$ cat src/rtl/fifo_read_adapter_if.sv
// Bundle between the adapter, the read side of a FIFO (pop with 1-cycle latency)
// and the downstream valid/ready stream consumer.
interface fifo_read_adapter_if #(
    parameter int FIFO_WIDTH  = 16,
    parameter int COUNT_WIDTH = 16
);
    logic                   empty;
    logic                   r_en;
    logic [FIFO_WIDTH-1:0]  data_out;
    logic                   flush;
    logic                   m_valid;
    logic [FIFO_WIDTH-1:0]  m_data;
    logic                   m_ready;
    logic [COUNT_WIDTH-1:0] rd_count;

    modport master (
        input  empty, data_out, flush, m_ready,
        output r_en, m_valid, m_data, rd_count
    );

    modport slave (
        output empty, data_out, flush, m_ready,
        input  r_en, m_valid, m_data, rd_count
    );
endinterface

$ cat src/rtl/fifo_read_adapter.sv
// Turns a FIFO pop port with one cycle of read latency into a valid/ready stream
// through a 2-entry skid buffer; counts words accepted downstream.
//
// state | meaning
// EMPTY | no word buffered, m_valid low
// ONE   | head holds the oldest word
// TWO   | head and tail both hold words; tail is the younger one
module fifo_read_adapter #(
    parameter int FIFO_WIDTH  = 16,
    parameter int COUNT_WIDTH = 16
) (
    input logic              rclk,
    input logic              rrst_n,
    fifo_read_adapter_if.master bus
);

    typedef enum logic [1:0] {
        EMPTY = 2'd0,
        ONE   = 2'd1,
        TWO   = 2'd2
    } occ_t;

    localparam logic [COUNT_WIDTH-1:0] CNT_ONE = COUNT_WIDTH'(1);

    occ_t                   occ;
    occ_t                   occ_nxt;
    logic                   pend;
    logic [FIFO_WIDTH-1:0]  head;
    logic [FIFO_WIDTH-1:0]  tail;
    logic [FIFO_WIDTH-1:0]  head_nxt;
    logic [FIFO_WIDTH-1:0]  tail_nxt;
    logic [COUNT_WIDTH-1:0] count;
    logic                   pop;
    logic                   capture;
    logic                   rd;
    logic [2:0]             level;

    // Occupancy after this edge, counting the word already in flight, decides
    // whether another read fits; occ + pend never exceeds two.
    always_comb begin
        pop     = (occ != EMPTY) && bus.m_ready && !bus.flush;
        capture = pend && !bus.flush;
        level   = {1'b0, occ} + {2'b00, pend} - {2'b00, pop};
        rd      = !bus.empty && !bus.flush && rrst_n && (level < 3'd2);
    end

    always_comb begin
        occ_nxt  = occ;
        head_nxt = head;
        tail_nxt = tail;
        if (bus.flush) begin
            occ_nxt = EMPTY;
        end else begin
            case (occ)
                EMPTY: begin
                    if (capture) begin
                        occ_nxt  = ONE;
                        head_nxt = bus.data_out;
                    end
                end
                ONE: begin
                    case ({capture, pop})
                        2'b10: begin
                            occ_nxt  = TWO;
                            tail_nxt = bus.data_out;
                        end
                        2'b01:   occ_nxt  = EMPTY;
                        2'b11:   head_nxt = bus.data_out;
                        default: occ_nxt  = ONE;
                    endcase
                end
                TWO: begin
                    if (pop) begin
                        head_nxt = tail;
                        if (capture) begin
                            tail_nxt = bus.data_out;
                        end else begin
                            occ_nxt = ONE;
                        end
                    end
                end
                default: occ_nxt = EMPTY;
            endcase
        end
    end

    always_ff @(posedge rclk or negedge rrst_n) begin
        if (!rrst_n) begin
            occ   <= EMPTY;
            pend  <= 1'b0;
            head  <= '0;
            tail  <= '0;
            count <= '0;
        end else begin
            occ   <= occ_nxt;
            pend  <= rd;
            head  <= head_nxt;
            tail  <= tail_nxt;
            if (pop) begin
                count <= count + CNT_ONE;
            end
        end
    end

    assign bus.r_en     = rd;
    assign bus.m_valid  = (occ != EMPTY);
    assign bus.m_data   = head;
    assign bus.rd_count = count;

    // A full buffer must never see a capture it cannot drain the same edge.
    a_no_overflow: assert property (@(posedge rclk) disable iff (!rrst_n)
        !(occ == TWO && capture && !pop));

endmodule

$ cat src/flat_wrapper.sv
// flat-port wrapper written by rule: the top's interface ports become plain ports
module fifo_read_adapter_flat 
#(
    parameter int FIFO_WIDTH  = 16,
    parameter int COUNT_WIDTH = 16
)
  (rclk, rrst_n, bus_empty, bus_data_out, bus_flush, bus_m_ready, bus_r_en, bus_m_valid, bus_m_data, bus_rd_count);
  fifo_read_adapter_if #(.FIFO_WIDTH(FIFO_WIDTH), .COUNT_WIDTH(COUNT_WIDTH)) bus_i ();
  input logic rclk;
  input logic rrst_n;
  input wire logic [$bits(bus_i.empty)-1:0] bus_empty;
  input wire logic [$bits(bus_i.data_out)-1:0] bus_data_out;
  input wire logic [$bits(bus_i.flush)-1:0] bus_flush;
  input wire logic [$bits(bus_i.m_ready)-1:0] bus_m_ready;
  output wire logic [$bits(bus_i.r_en)-1:0] bus_r_en;
  output wire logic [$bits(bus_i.m_valid)-1:0] bus_m_valid;
  output wire logic [$bits(bus_i.m_data)-1:0] bus_m_data;
  output wire logic [$bits(bus_i.rd_count)-1:0] bus_rd_count;
  assign bus_i.empty = bus_empty;
  assign bus_i.data_out = bus_data_out;
  assign bus_i.flush = bus_flush;
  assign bus_i.m_ready = bus_m_ready;
  assign bus_r_en = bus_i.r_en;
  assign bus_m_valid = bus_i.m_valid;
  assign bus_m_data = bus_i.m_data;
  assign bus_rd_count = bus_i.rd_count;
  fifo_read_adapter #(.FIFO_WIDTH(FIFO_WIDTH), .COUNT_WIDTH(COUNT_WIDTH)) u_core (.rclk(rclk), .rrst_n(rrst_n), .bus(bus_i));
endmodule
$ cat config.mk
export PLATFORM = ihp-sg13g2
export DESIGN_NAME = fifo_read_adapter_flat
export DESIGN_NICKNAME = d
export VERILOG_FILES = /design/src/rtl/fifo_read_adapter_if.sv /design/src/rtl/fifo_read_adapter.sv /design/src/flat_wrapper.sv
export SDC_FILE = /design/constraint.sdc
export NUM_CORES = 1
export LEC_CHECK = 0
export BUFFER_PORTS_ARGS = -buffer_cell sg13g2_buf_2
export CORE_ASPECT_RATIO = 1.1
export CORE_MARGIN = 30
export CORE_UTILIZATION = 40
export DETAILED_ROUTE_END_ITERATION = 16
export MAX_ROUTING_LAYER = Metal4
export RECOVER_POWER = 25
export SYNTH_ARGS = -nofsm -noshare
export SYNTH_HDL_FRONTEND = slang
export SYNTH_SLANG_ARGS = --single-unit
$ cat constraint.sdc
create_clock -name rclk -period 3 [get_ports rclk]
set_input_delay 0.6 -clock rclk [delete_from_list [all_inputs] [get_ports rclk]]
set_output_delay 0.6 -clock rclk [all_outputs]
set_load 0.02 [all_outputs]
==> run metrics, run 1 <==
FMAX=529 MHz; Reg power frac=0.704; top cells by area, synth=dfrbpq_1, mux2_1, xnor2_1, buf_8, nand2_1; Int Pwr=1.24 mW; post-layout min period=1.89 ns; die height=167 µm; number of port buffers=54; Placed Instance Area=0.00468 mm²; vias post-DR=1,443; combinational group share of total power=0.123; Row Count=28; DP Cell Count=236; RePlAce Congestion=0.629; TritonCTS Buffers=9; io pins=55; Synth area leader=dfrbpq_1; Final setup viols=0; Worst Tran Pin Value=0.336 ns; max-cap violations=0; DRC Markers=0; type of the worst setup path=primary input to output pin; final WL=7420 µm; share of layout cells above drive strength 1=0.244; period utilisation layout=0.630; Hold Crit Depth=1; DRT iter0 DRCs=45; Core Box Area=0.0103 mm²; Hold Path End=u_core.bus.rd_count[15]$_DFFE_PN0P_; Layout Cells excl Fill=250; initial core utilization=0.409; RSZ-0062 raised after global routing=no; max-fanout violation count=0; Syn Std Cell Area=0.00419 mm²; Arr. time, crit path=1.29 ns; R2R cell count=5; clock share of power=0.173; Req. time, crit path=2.40 ns; capture point of the worst reg-to-reg path=u_core.bus.rd_count[15]$_DFFE_PN0P_; DRT Pass-1 Iters=4; yosys synthesis warning count=1; Clock Skew=0.00433 ns; die area=0.0264 mm²; Setup Buffers After CTS=0; design area=0.00480 mm²; register area share after synthesis=0.596; worst flop-to-flop path startpoint=u_core.bus.rd_count[0]$_DFFE_PN0P_; Final Hold Viols=0; number of global-route vias before repair=1,625; clk root buf=buf_4; Avg Vias per Cell=5.77; area share of the largest cell type after synthesis=0.596; Antenna Cells=0; CP endpoint kind=output pin; highest net fanout along the worst path=6; syn_nets=195; Max-slew headroom=0.866; clk buf depth=2; switching part of the total=0.184; final layout net count=268; Hold Path Class=register to register; syn_area_per_cell=24.1 µm²; Lkg Pwr=366 nW; Post-CTS Hold Buffers=0; Max VDD drop=1.43 mV; Gate Count Post-Synth=174; FF-to-FF setup slack=1.65 ns; GRT Util Overall=0.0553; Synth cell types=24; CTS tree=done; largest net degree at the start of global routing=9; global route overflow=0; routed len/inst=29.7 µm; Resize count post-CTS=0; Final ANT Viol Nets=0; switching pwr=280 µW; setup tns final=0 ns; H-tree depth=3; detailed placement HPWL=5900 µm; Taps Inserted=0; min-delay src=u_core.bus.rd_count[15]$_DFFE_PN0P_; global-route wire length before repair=11,400 µm; max-slew violation count=0; pwr dens=317 mW/mm²; Synth Register Bits=51; initial antenna violation count=0; die width=158 µm; Reg clk slew, reported paths=0.05 ns; CP startpoint kind=primary input; clk sinks=51; Clock Latency Late Sink=0.23 ns; status=complete, no violations; area delta synth->final=14.5%
[synth_stat cells]
cell type	n
a21oi_1	1
a21oi_2	1
a22oi_1	2
and2_1	2
buf_2	1
buf_4	2
buf_8	3
dfrbpq_1	51
inv_1	6
mux2_1	48
nand2_1	9
nand2b_1	5
nand2b_2	2
nand3_1	7
nand3b_1	2
nand4_1	4
nor2_1	5
nor2b_1	1
nor3_1	1
nor4_1	1
nor4_2	1
o21ai_1	3
xnor2_1	14
xor2_1	2
[registers in the layout, indices dropped and copies added, names as in the netlist]
signal / flops
u_core.bus.m_data: 16
u_core.bus.rd_count: 16
u_core.tail: 16
u_core.occ: 2
u_core.pend: 1
[worst max-delay path by stage]
| stage | endpoint | start | slack (ns) | depth (start not counted) |
|---|---|---|---|---|
| after floorplan | bus_r_en | bus_flush | 1.26 | 4 |
| after global placement | bus_r_en | bus_flush | 1.17 | 6 |
| after global routing | bus_r_en | bus_flush | 1.03 | 6 |
| after CTS | bus_r_en | bus_flush | 1.13 | 6 |
| after detailed placement | bus_r_en | bus_flush | 1.13 | 6 |
| final | bus_r_en | bus_flush | 1.11 | 6 |
[worst max-delay path, cell delays in order]
cell      delay [ns]
buf_1           0.10
nand2b_1        0.15
nand2_1         0.06
a22oi_1         0.07
nor4_1          0.15
buf_2           0.16
[power groups by stage]
stage | logic [mW] | registers, mW | clock network [mW]
after CTS | 0.195 | 1.07 | 0.271
after detailed placement | 0.194 | 1.09 | 0
after global routing | 0.204 | 1.08 | 0.296
after global placement | 0.192 | 1.09 | 0
final | 0.187 | 1.07 | 0.263
after floorplan | 0.0601 | 1.12 | 0
[layout make-up]
type	instances	area, µm²
sequential	51	2500
fill	602	5460
clock inverter	5	27.2
clock buffer	9	131
multi-input combinational	111	1530
timing repair buffer	68	588
inverter	6	32.7
[cell usage in the layout, fill, tap and decap left out]
cell type / instances
buf_4: 9
inv_1: 11
o21ai_1: 3
nor2b_1: 1
nor2_1: 5
nor4_1: 2
buf_2: 52
nand2_1: 9
nand3b_1: 2
nand4_1: 4
xnor2_1: 14
a22oi_1: 2
nand3_1: 7
buf_1: 16
and2_1: 2
nor3_1: 1
dfrbpq_1: 51
mux2_1: 48
nand2b_1: 7
a21oi_1: 2
xor2_1: 2
[cell families after synthesis]
| logic type | Yosys count | share of synthesized area |
|---|---|---|
| buffers and inverters | 12 | 0.0338 |
| flip-flops | 51 | 0.596 |
| multiplexers | 48 | 0.208 |
| AO/OA/AOI/OAI | 7 | 0.0173 |
| XOR/XNOR | 16 | 0.0554 |
| AND/OR/NAND/NOR | 40 | 0.0900 |
[per-layer routing]
metal / up-vias / wire length, µm / track usage
Metal5: - / 0 / -
Metal1: 795 / - / -
Metal3: 11 / 2990 / 0.0572
Metal4: 0 / 37 / 0
Metal2: 637 / 4390 / 0.108
[per-stage QoR]
stage                     setup slack [ns]  hold WS, ns  power [mW]   util
after global placement                1.17        0.270        1.28  0.456
after floorplan                       1.26        0.299        1.18      -
final                                 1.11        0.287        1.52  0.468
after CTS                             1.13        0.291        1.54  0.471
after global routing                  1.03        0.308        1.58  0.468
after detailed placement              1.13        0.274        1.28  0.456
Power figures use the tool's default switching activity.
==> inputs of run 2 (changes only) <==
- clock period: 3 -> 1.85 ns (I/O delays scaled with it)
==> run 2 against run 1 <==
Cell count is the same. Sequential power up 63%. Die area is the same. Sequential share of layout area down 0.31 points. Routed wire length is 0.63% higher. Via count increased by 0.55%. Critical path type unchanged. Count of clock-buffer cells in the layout unchanged. Global-route usage grew 0.094 points. Clock skew barely moved. Critical path depth stayed put. Sequential cell count did not move.
==> run metrics, run 2 (same netlist as run 1, synthesis figures left out) <==
Avg Vias per Cell=5.80; DRT Metal2 WL=4510 µm; clk root buf=buf_4; Max-slew headroom=0.898; number of port buffers=54; capture point of the worst reg-to-reg path=u_core.bus.rd_count[7]$_DFFE_PN0P_; Final setup viols=0; min-delay src=bus_empty; Hold Crit Depth=2; Post-CTS Hold Buffers=0; H-tree depth=3; Clock Latency Late Sink=0.24 ns; CP Buf/Inv Count=2; CTS tree=done; CP startpoint kind=primary input; initial core utilization=0.409; max incr delay on CP=0.16 ns; setup ws final=0.432 ns; Req. time, crit path=1.48 ns; critical path's slowest cell=buf_2; R2R cell count=5; DRC Markers=0; Antenna Cells=0; Crit path max-delay family=simple AND/OR/NAND/NOR gates; initial antenna violation count=0; Arr. time, crit path=1.05 ns; clk buf depth=2; Core Box Area=0.0103 mm²; RePlAce Congestion=0.626; status=complete, no violations; FF-to-FF setup slack=0.62 ns; max-fanout violation count=0; Final Hold Viols=0; die area=0.0264 mm²; Hold Path Class=primary input to register; Final Total Pwr=2.47 mW; Max VDD drop=8.43 mV; io pins=55; largest net degree at the start of global routing=9; pre-CTS setup slack=0.426 ns; total area of sequential cells=0.00250 mm²; Critical Path Most Common Cell=buf_2; Clock Skew=0.00438 ns; Hold Path End=u_core.pend$_DFF_PN0_; uppermost layer routed=Metal4; type of the worst setup path=primary input to output pin; highest net fanout along the worst path=6; max-slew violation count=0; setup tns final=0 ns; detailed placement HPWL=5950 µm; share of layout cells above drive strength 1=0.264; Setup Buffers After CTS=0; Lkg Pwr=364 nW; area of the multi-input gates=0.00155 mm²; DRT Pass-1 Iters=4; CP endpoint kind=output pin; Worst Tran Pin Value=0.256 ns; area delta synth->final=15.2%; WL Metal4=26 µm; most common cell after layout, fill and taps aside=buf_2; Resize count post-CTS=0; worst flop-to-flop path startpoint=u_core.bus.rd_count[0]$_DFFE_PN0P_; global route overflow=0; number of global-route vias before repair=1,625; Row Count=28; most frequent cells in the layout=buf_2, dfrbpq_1, mux2_1, buf_1, xnor2_1; FMAX=705 MHz; Metal3 wire len=2930 µm; die width=158 µm; routed len/inst=29.9 µm; Layout fillers=597; pwr dens=511 mW/mm²; final layout net count=268; Final ANT Viol Nets=0; die height=167 µm; TritonCTS Buffers=9; global-route wire length before repair=11,400 µm; RSZ-0062 raised after global routing=no; GRT Util Overall=0.0563; vias post-DR=1,451; period utilisation layout=0.767; final WL=7470 µm; clk sinks=51; critical path, cell by cell=buf_2, nand2b_2, nand2_1, a22oi_1, nor4_1, buf_2; max-cap violations=0; post-layout min period=1.42 ns; Taps Inserted=0; DRT iter0 DRCs=64; Reg clk slew, reported paths=0.05 ns
-- run 2: worst register-to-register path, stage delays in order (launching register included) --
cell      delay (ns)
dfrbpq_1        0.25
nand4_1         0.21
nor4_2          0.22
buf_1           0.21
nand3_1         0.12
xnor2_1         0.10
-- run 2: layout make-up --
cell class              count  share of cell area
repair buffers             68               0.122
clock buffers               9              0.0270
inverters                   6             0.00676
multi-input cells         111               0.321
clock inverters             5             0.00563
flip-flops and latches     51               0.517
-- run 2: routing by layer --
metal   vias to the layer above  track usage
Metal1                      795            -
Metal2                      647        0.111
Metal4                        0            0
Metal5                        -            -
Metal3                        9       0.0573
-- run 2: how the worst max path moves through the flow --
stage | from | slack, ns | end | cells after the start
finish | bus_flush | 0.43 | bus_r_en | 6
floorplan | bus_flush | 0.57 | bus_r_en | 4
global route | u_core.pend$_DFF_PN0_ | 0.33 | bus_r_en | 5
detailed placement | bus_flush | 0.43 | bus_r_en | 6
global placement | bus_m_ready | 0.46 | u_core.tail[3]$_DFFE_PN0P_ | 6
CTS | u_core.pend$_DFF_PN0_ | 0.43 | bus_r_en | 5
-- run 2: stage by stage --
stage / hold WS, ns / cells / utilization / instance area (µm²)
2_1_floorplan: 0.299 / 174 / - / 4190
3_3_place_gp: 0.269 / 236 / 0.456 / 4680
3_5_place_dp: 0.285 / 236 / 0.456 / 4680
4_1_cts: 0.252 / 250 / 0.471 / 4840
5_1_grt: 0.243 / 250 / 0.471 / 4830
6_report: 0.264 / 250 / 0.471 / 4830
-- run 2: power breakdown --
group	total, mW	internal, mW	switching (mW)
combinational	0.304	0.150	0.153
clock	0.424	0.187	0.236
sequential	1.74	1.68	0.0641
total	2.47	2.01	0.454
==> inputs of run 3 (changes only) <==
- ABC_AREA: unset -> 1
- clock period: 1.85 -> 1.4 ns (I/O delays scaled with it)
==> run 3 against run 2 <==
Non-clock buffer count is 14 higher. Largest cell class unchanged. Synthesized area grew 0.82%. Routed wire length grew 5.9%. Final area grew 5.3%.
==> run metrics, run 3 <==
largest family of logic cells by synthesized area=simple AND/OR/NAND/NOR gates; DRC Markers=0; RePlAce Congestion=0.630; H-tree depth=3; area share of the largest cell type after synthesis=0.591; largest net degree at the start of global routing=9; initial antenna violation count=0; syn_area_per_cell=16.3 µm²; Synth Register Bits=51; Compound-Gate Fraction of Synth Area=0.135; Worst Tran Pin Value=0.219 ns; Reg power frac=0.686; die height=168 µm; Hold Path Class=primary input to register; pre-CTS setup slack=0.0205 ns; Max VDD drop=5.75 mV; global-route wire length before repair=12,000 µm; number of port buffers=54; Avg Vias per Cell=5.37; DRT iter0 DRCs=61; vias post-DR=1,862; Core Box Area=0.0103 mm²; Int Pwr=2.70 mW; register area share after synthesis=0.591; final WL=7910 µm; io pins=55; FMAX=790 MHz; Final Hold Viols=0; minimum hold slack=0.178 ns; Arr. time, crit path=1.38 ns; status=complete, no violations; post-layout min period=1.27 ns; initial core utilization=0.410; post-synthesis simple-gate area fraction=0.174; DP Cell Count=332; Post-synth top flop=dfrbpq_1; Antenna Cells=0; Row Count=28; share of layout cells above drive strength 1=0.225; max-slew violation count=0; multiplexer area fraction after synthesis=0; TritonCTS Buffers=9; Layout Cells excl Fill=347; Req. time, crit path=1.51 ns; GRT Util Overall=0.0573; die area=0.0265 mm²; Syn Std Cell Area=0.00423 mm²; design area=0.00509 mm²; top-count cell post-synth=dfrbpq_1; syn_nets=281; CP startpoint kind=register; setup tns final=0 ns; clk sinks=51; WL Metal4=135 µm; clock share of power=0.165; CP endpoint kind=register; number of global-route vias before repair=1,930; most common cell after layout, fill and taps aside=buf_2; final layout net count=365; yosys synthesis warning count=1; top cells by area, synth=dfrbpq_1, a21oi_1, nor2_1, inv_1, nand2_1; pwr dens=667 mW/mm²; RSZ-0062 raised after global routing=no; most frequent cells in the layout=buf_2, dfrbpq_1, inv_1, a21oi_1, nor2_1; setup ws final=0.135 ns; routed len/inst=22.8 µm; min-delay src=bus_empty; detailed placement HPWL=6420 µm; switching part of the total=0.206; XOR/XNOR share of the synthesized area=0.0343; die width=158 µm; Final setup viols=0; Final ANT Viol Nets=0; DRT Pass-1 Iters=4; type of the worst setup path=register to register; CTS tree=done; crit path from=u_core.bus.rd_count[1]$_DFFE_PN0P_; Clock Skew=0.00678 ns; area delta synth->final=20.4%; Synth cell types=20; worst flop-to-flop path startpoint=u_core.bus.rd_count[1]$_DFFE_PN0P_; period utilisation layout=0.904; max-cap violations=0; Placed Instance Area=0.00491 mm²; Post-synth top cells=dfrbpq_1, a21oi_1, nor2_1; Taps Inserted=0; Clock Latency Late Sink=0.23 ns; clk buf depth=2; Lkg Pwr=348 nW; clk root buf=buf_4; Synth area leader=dfrbpq_1; Post-CTS Hold Buffers=0; DRT Metal2 WL=3940 µm; combinational group share of total power=0.149; switching pwr=700 µW; global route overflow=0; Reg clk slew, reported paths=0.05 ns; highest net fanout along the worst path=5; Gate Count Post-Synth=260; max-fanout violation count=0; Metal3 wire len=3840 µm; Max-slew headroom=0.913; fin util=0.493; Final Total Pwr=3.40 mW
==> run 3: cell types whose count changed in the layout (fill, tap and decap cells not counted), sizes merged, moves of 14 or more <==
cell   delta
nor2     +37
nand2    +19
buf      +14
mux2     -48
o21ai    +17
a21oi    +38
inv      +32
==> run 3: worst max-delay path, cell delays in order (launching register included) <==
cell and delay [ns]:
dfrbpq_1 0.22, nand2_1 0.08, nor3_2 0.11, nand4_1 0.15, nor3_2 0.11, nand3_1 0.14
nor3_2 0.12, nand3_1 0.11, xnor2_1 0.11
==> run 3: path summary, 6_finish.rpt <==
check | endpoint | slack, ns | cells after the start
worst max-delay path | u_core.bus.rd_count[15]$_DFFE_PN0P_ | 0.13 | 8
worst min-delay path | u_core.pend$_DFF_PN0_ | 0.18 | 2
worst max register to register | u_core.bus.rd_count[15]$_DFFE_PN0P_ | 0.13 | 8
worst min register to register | u_core.bus.rd_count[15]$_DFFE_PN0P_ | 0.29 | 1
max in group asynchronous | u_core.bus.m_data[13]$_DFFE_PN0P_ | 0.48 | 3
min in group asynchronous | u_core.bus.m_data[7]$_DFFE_PN0P_ | 0.39 | 1
==> run 3: cells by family (layout without fill, tap and decap cells) <==
| logic type | count (synthesis) | in the layout |
|---|---|---|
| AO/OA/AOI/OAI | 62 | 62 |
| buffers and inverters | 47 | 134 |
| flip-flops | 51 | 51 |
| AND/OR/NAND/NOR | 90 | 90 |
| XOR/XNOR | 10 | 10 |
==> run 3: timing repair <==
action | CTS | global route
gates resized for setup | 2 | 4
hold endpoints to repair | 0 | 0
setup buffers | 1 | 0
pin swaps | 1 | 1
setup endpoints to repair | 1 | 8
==> run 3: layer usage <==
metal	up-vias	track usage	share of wire
Metal1	1047	-	-
Metal2	799	0.0972	0.50
Metal3	16	0.0711	0.49
Metal4	0	0	0.017
Metal5	-	-	0
==> run 3: power by group through the flow <==
stage | clock network [mW] | registers (mW) | logic, mW
2_1_floorplan | 0 | 2.45 | 0.164
3_3_place_gp | 0 | 2.36 | 0.522
4_1_cts | 0.583 | 2.33 | 0.532
6_report | 0.560 | 2.33 | 0.505
5_1_grt | 0.634 | 2.35 | 0.567
3_5_place_dp | 0 | 2.36 | 0.527
==> run 3: final cells by class <==
type                            instances  area (µm²)
Inverter                               38         220
Fill cell                             620        5220
Sequential cell                        51        2500
Timing Repair Buffer                   82         740
Multi-Input combinational cell        162        1470
Clock buffer                            9         131
Clock inverter                          5        27.2
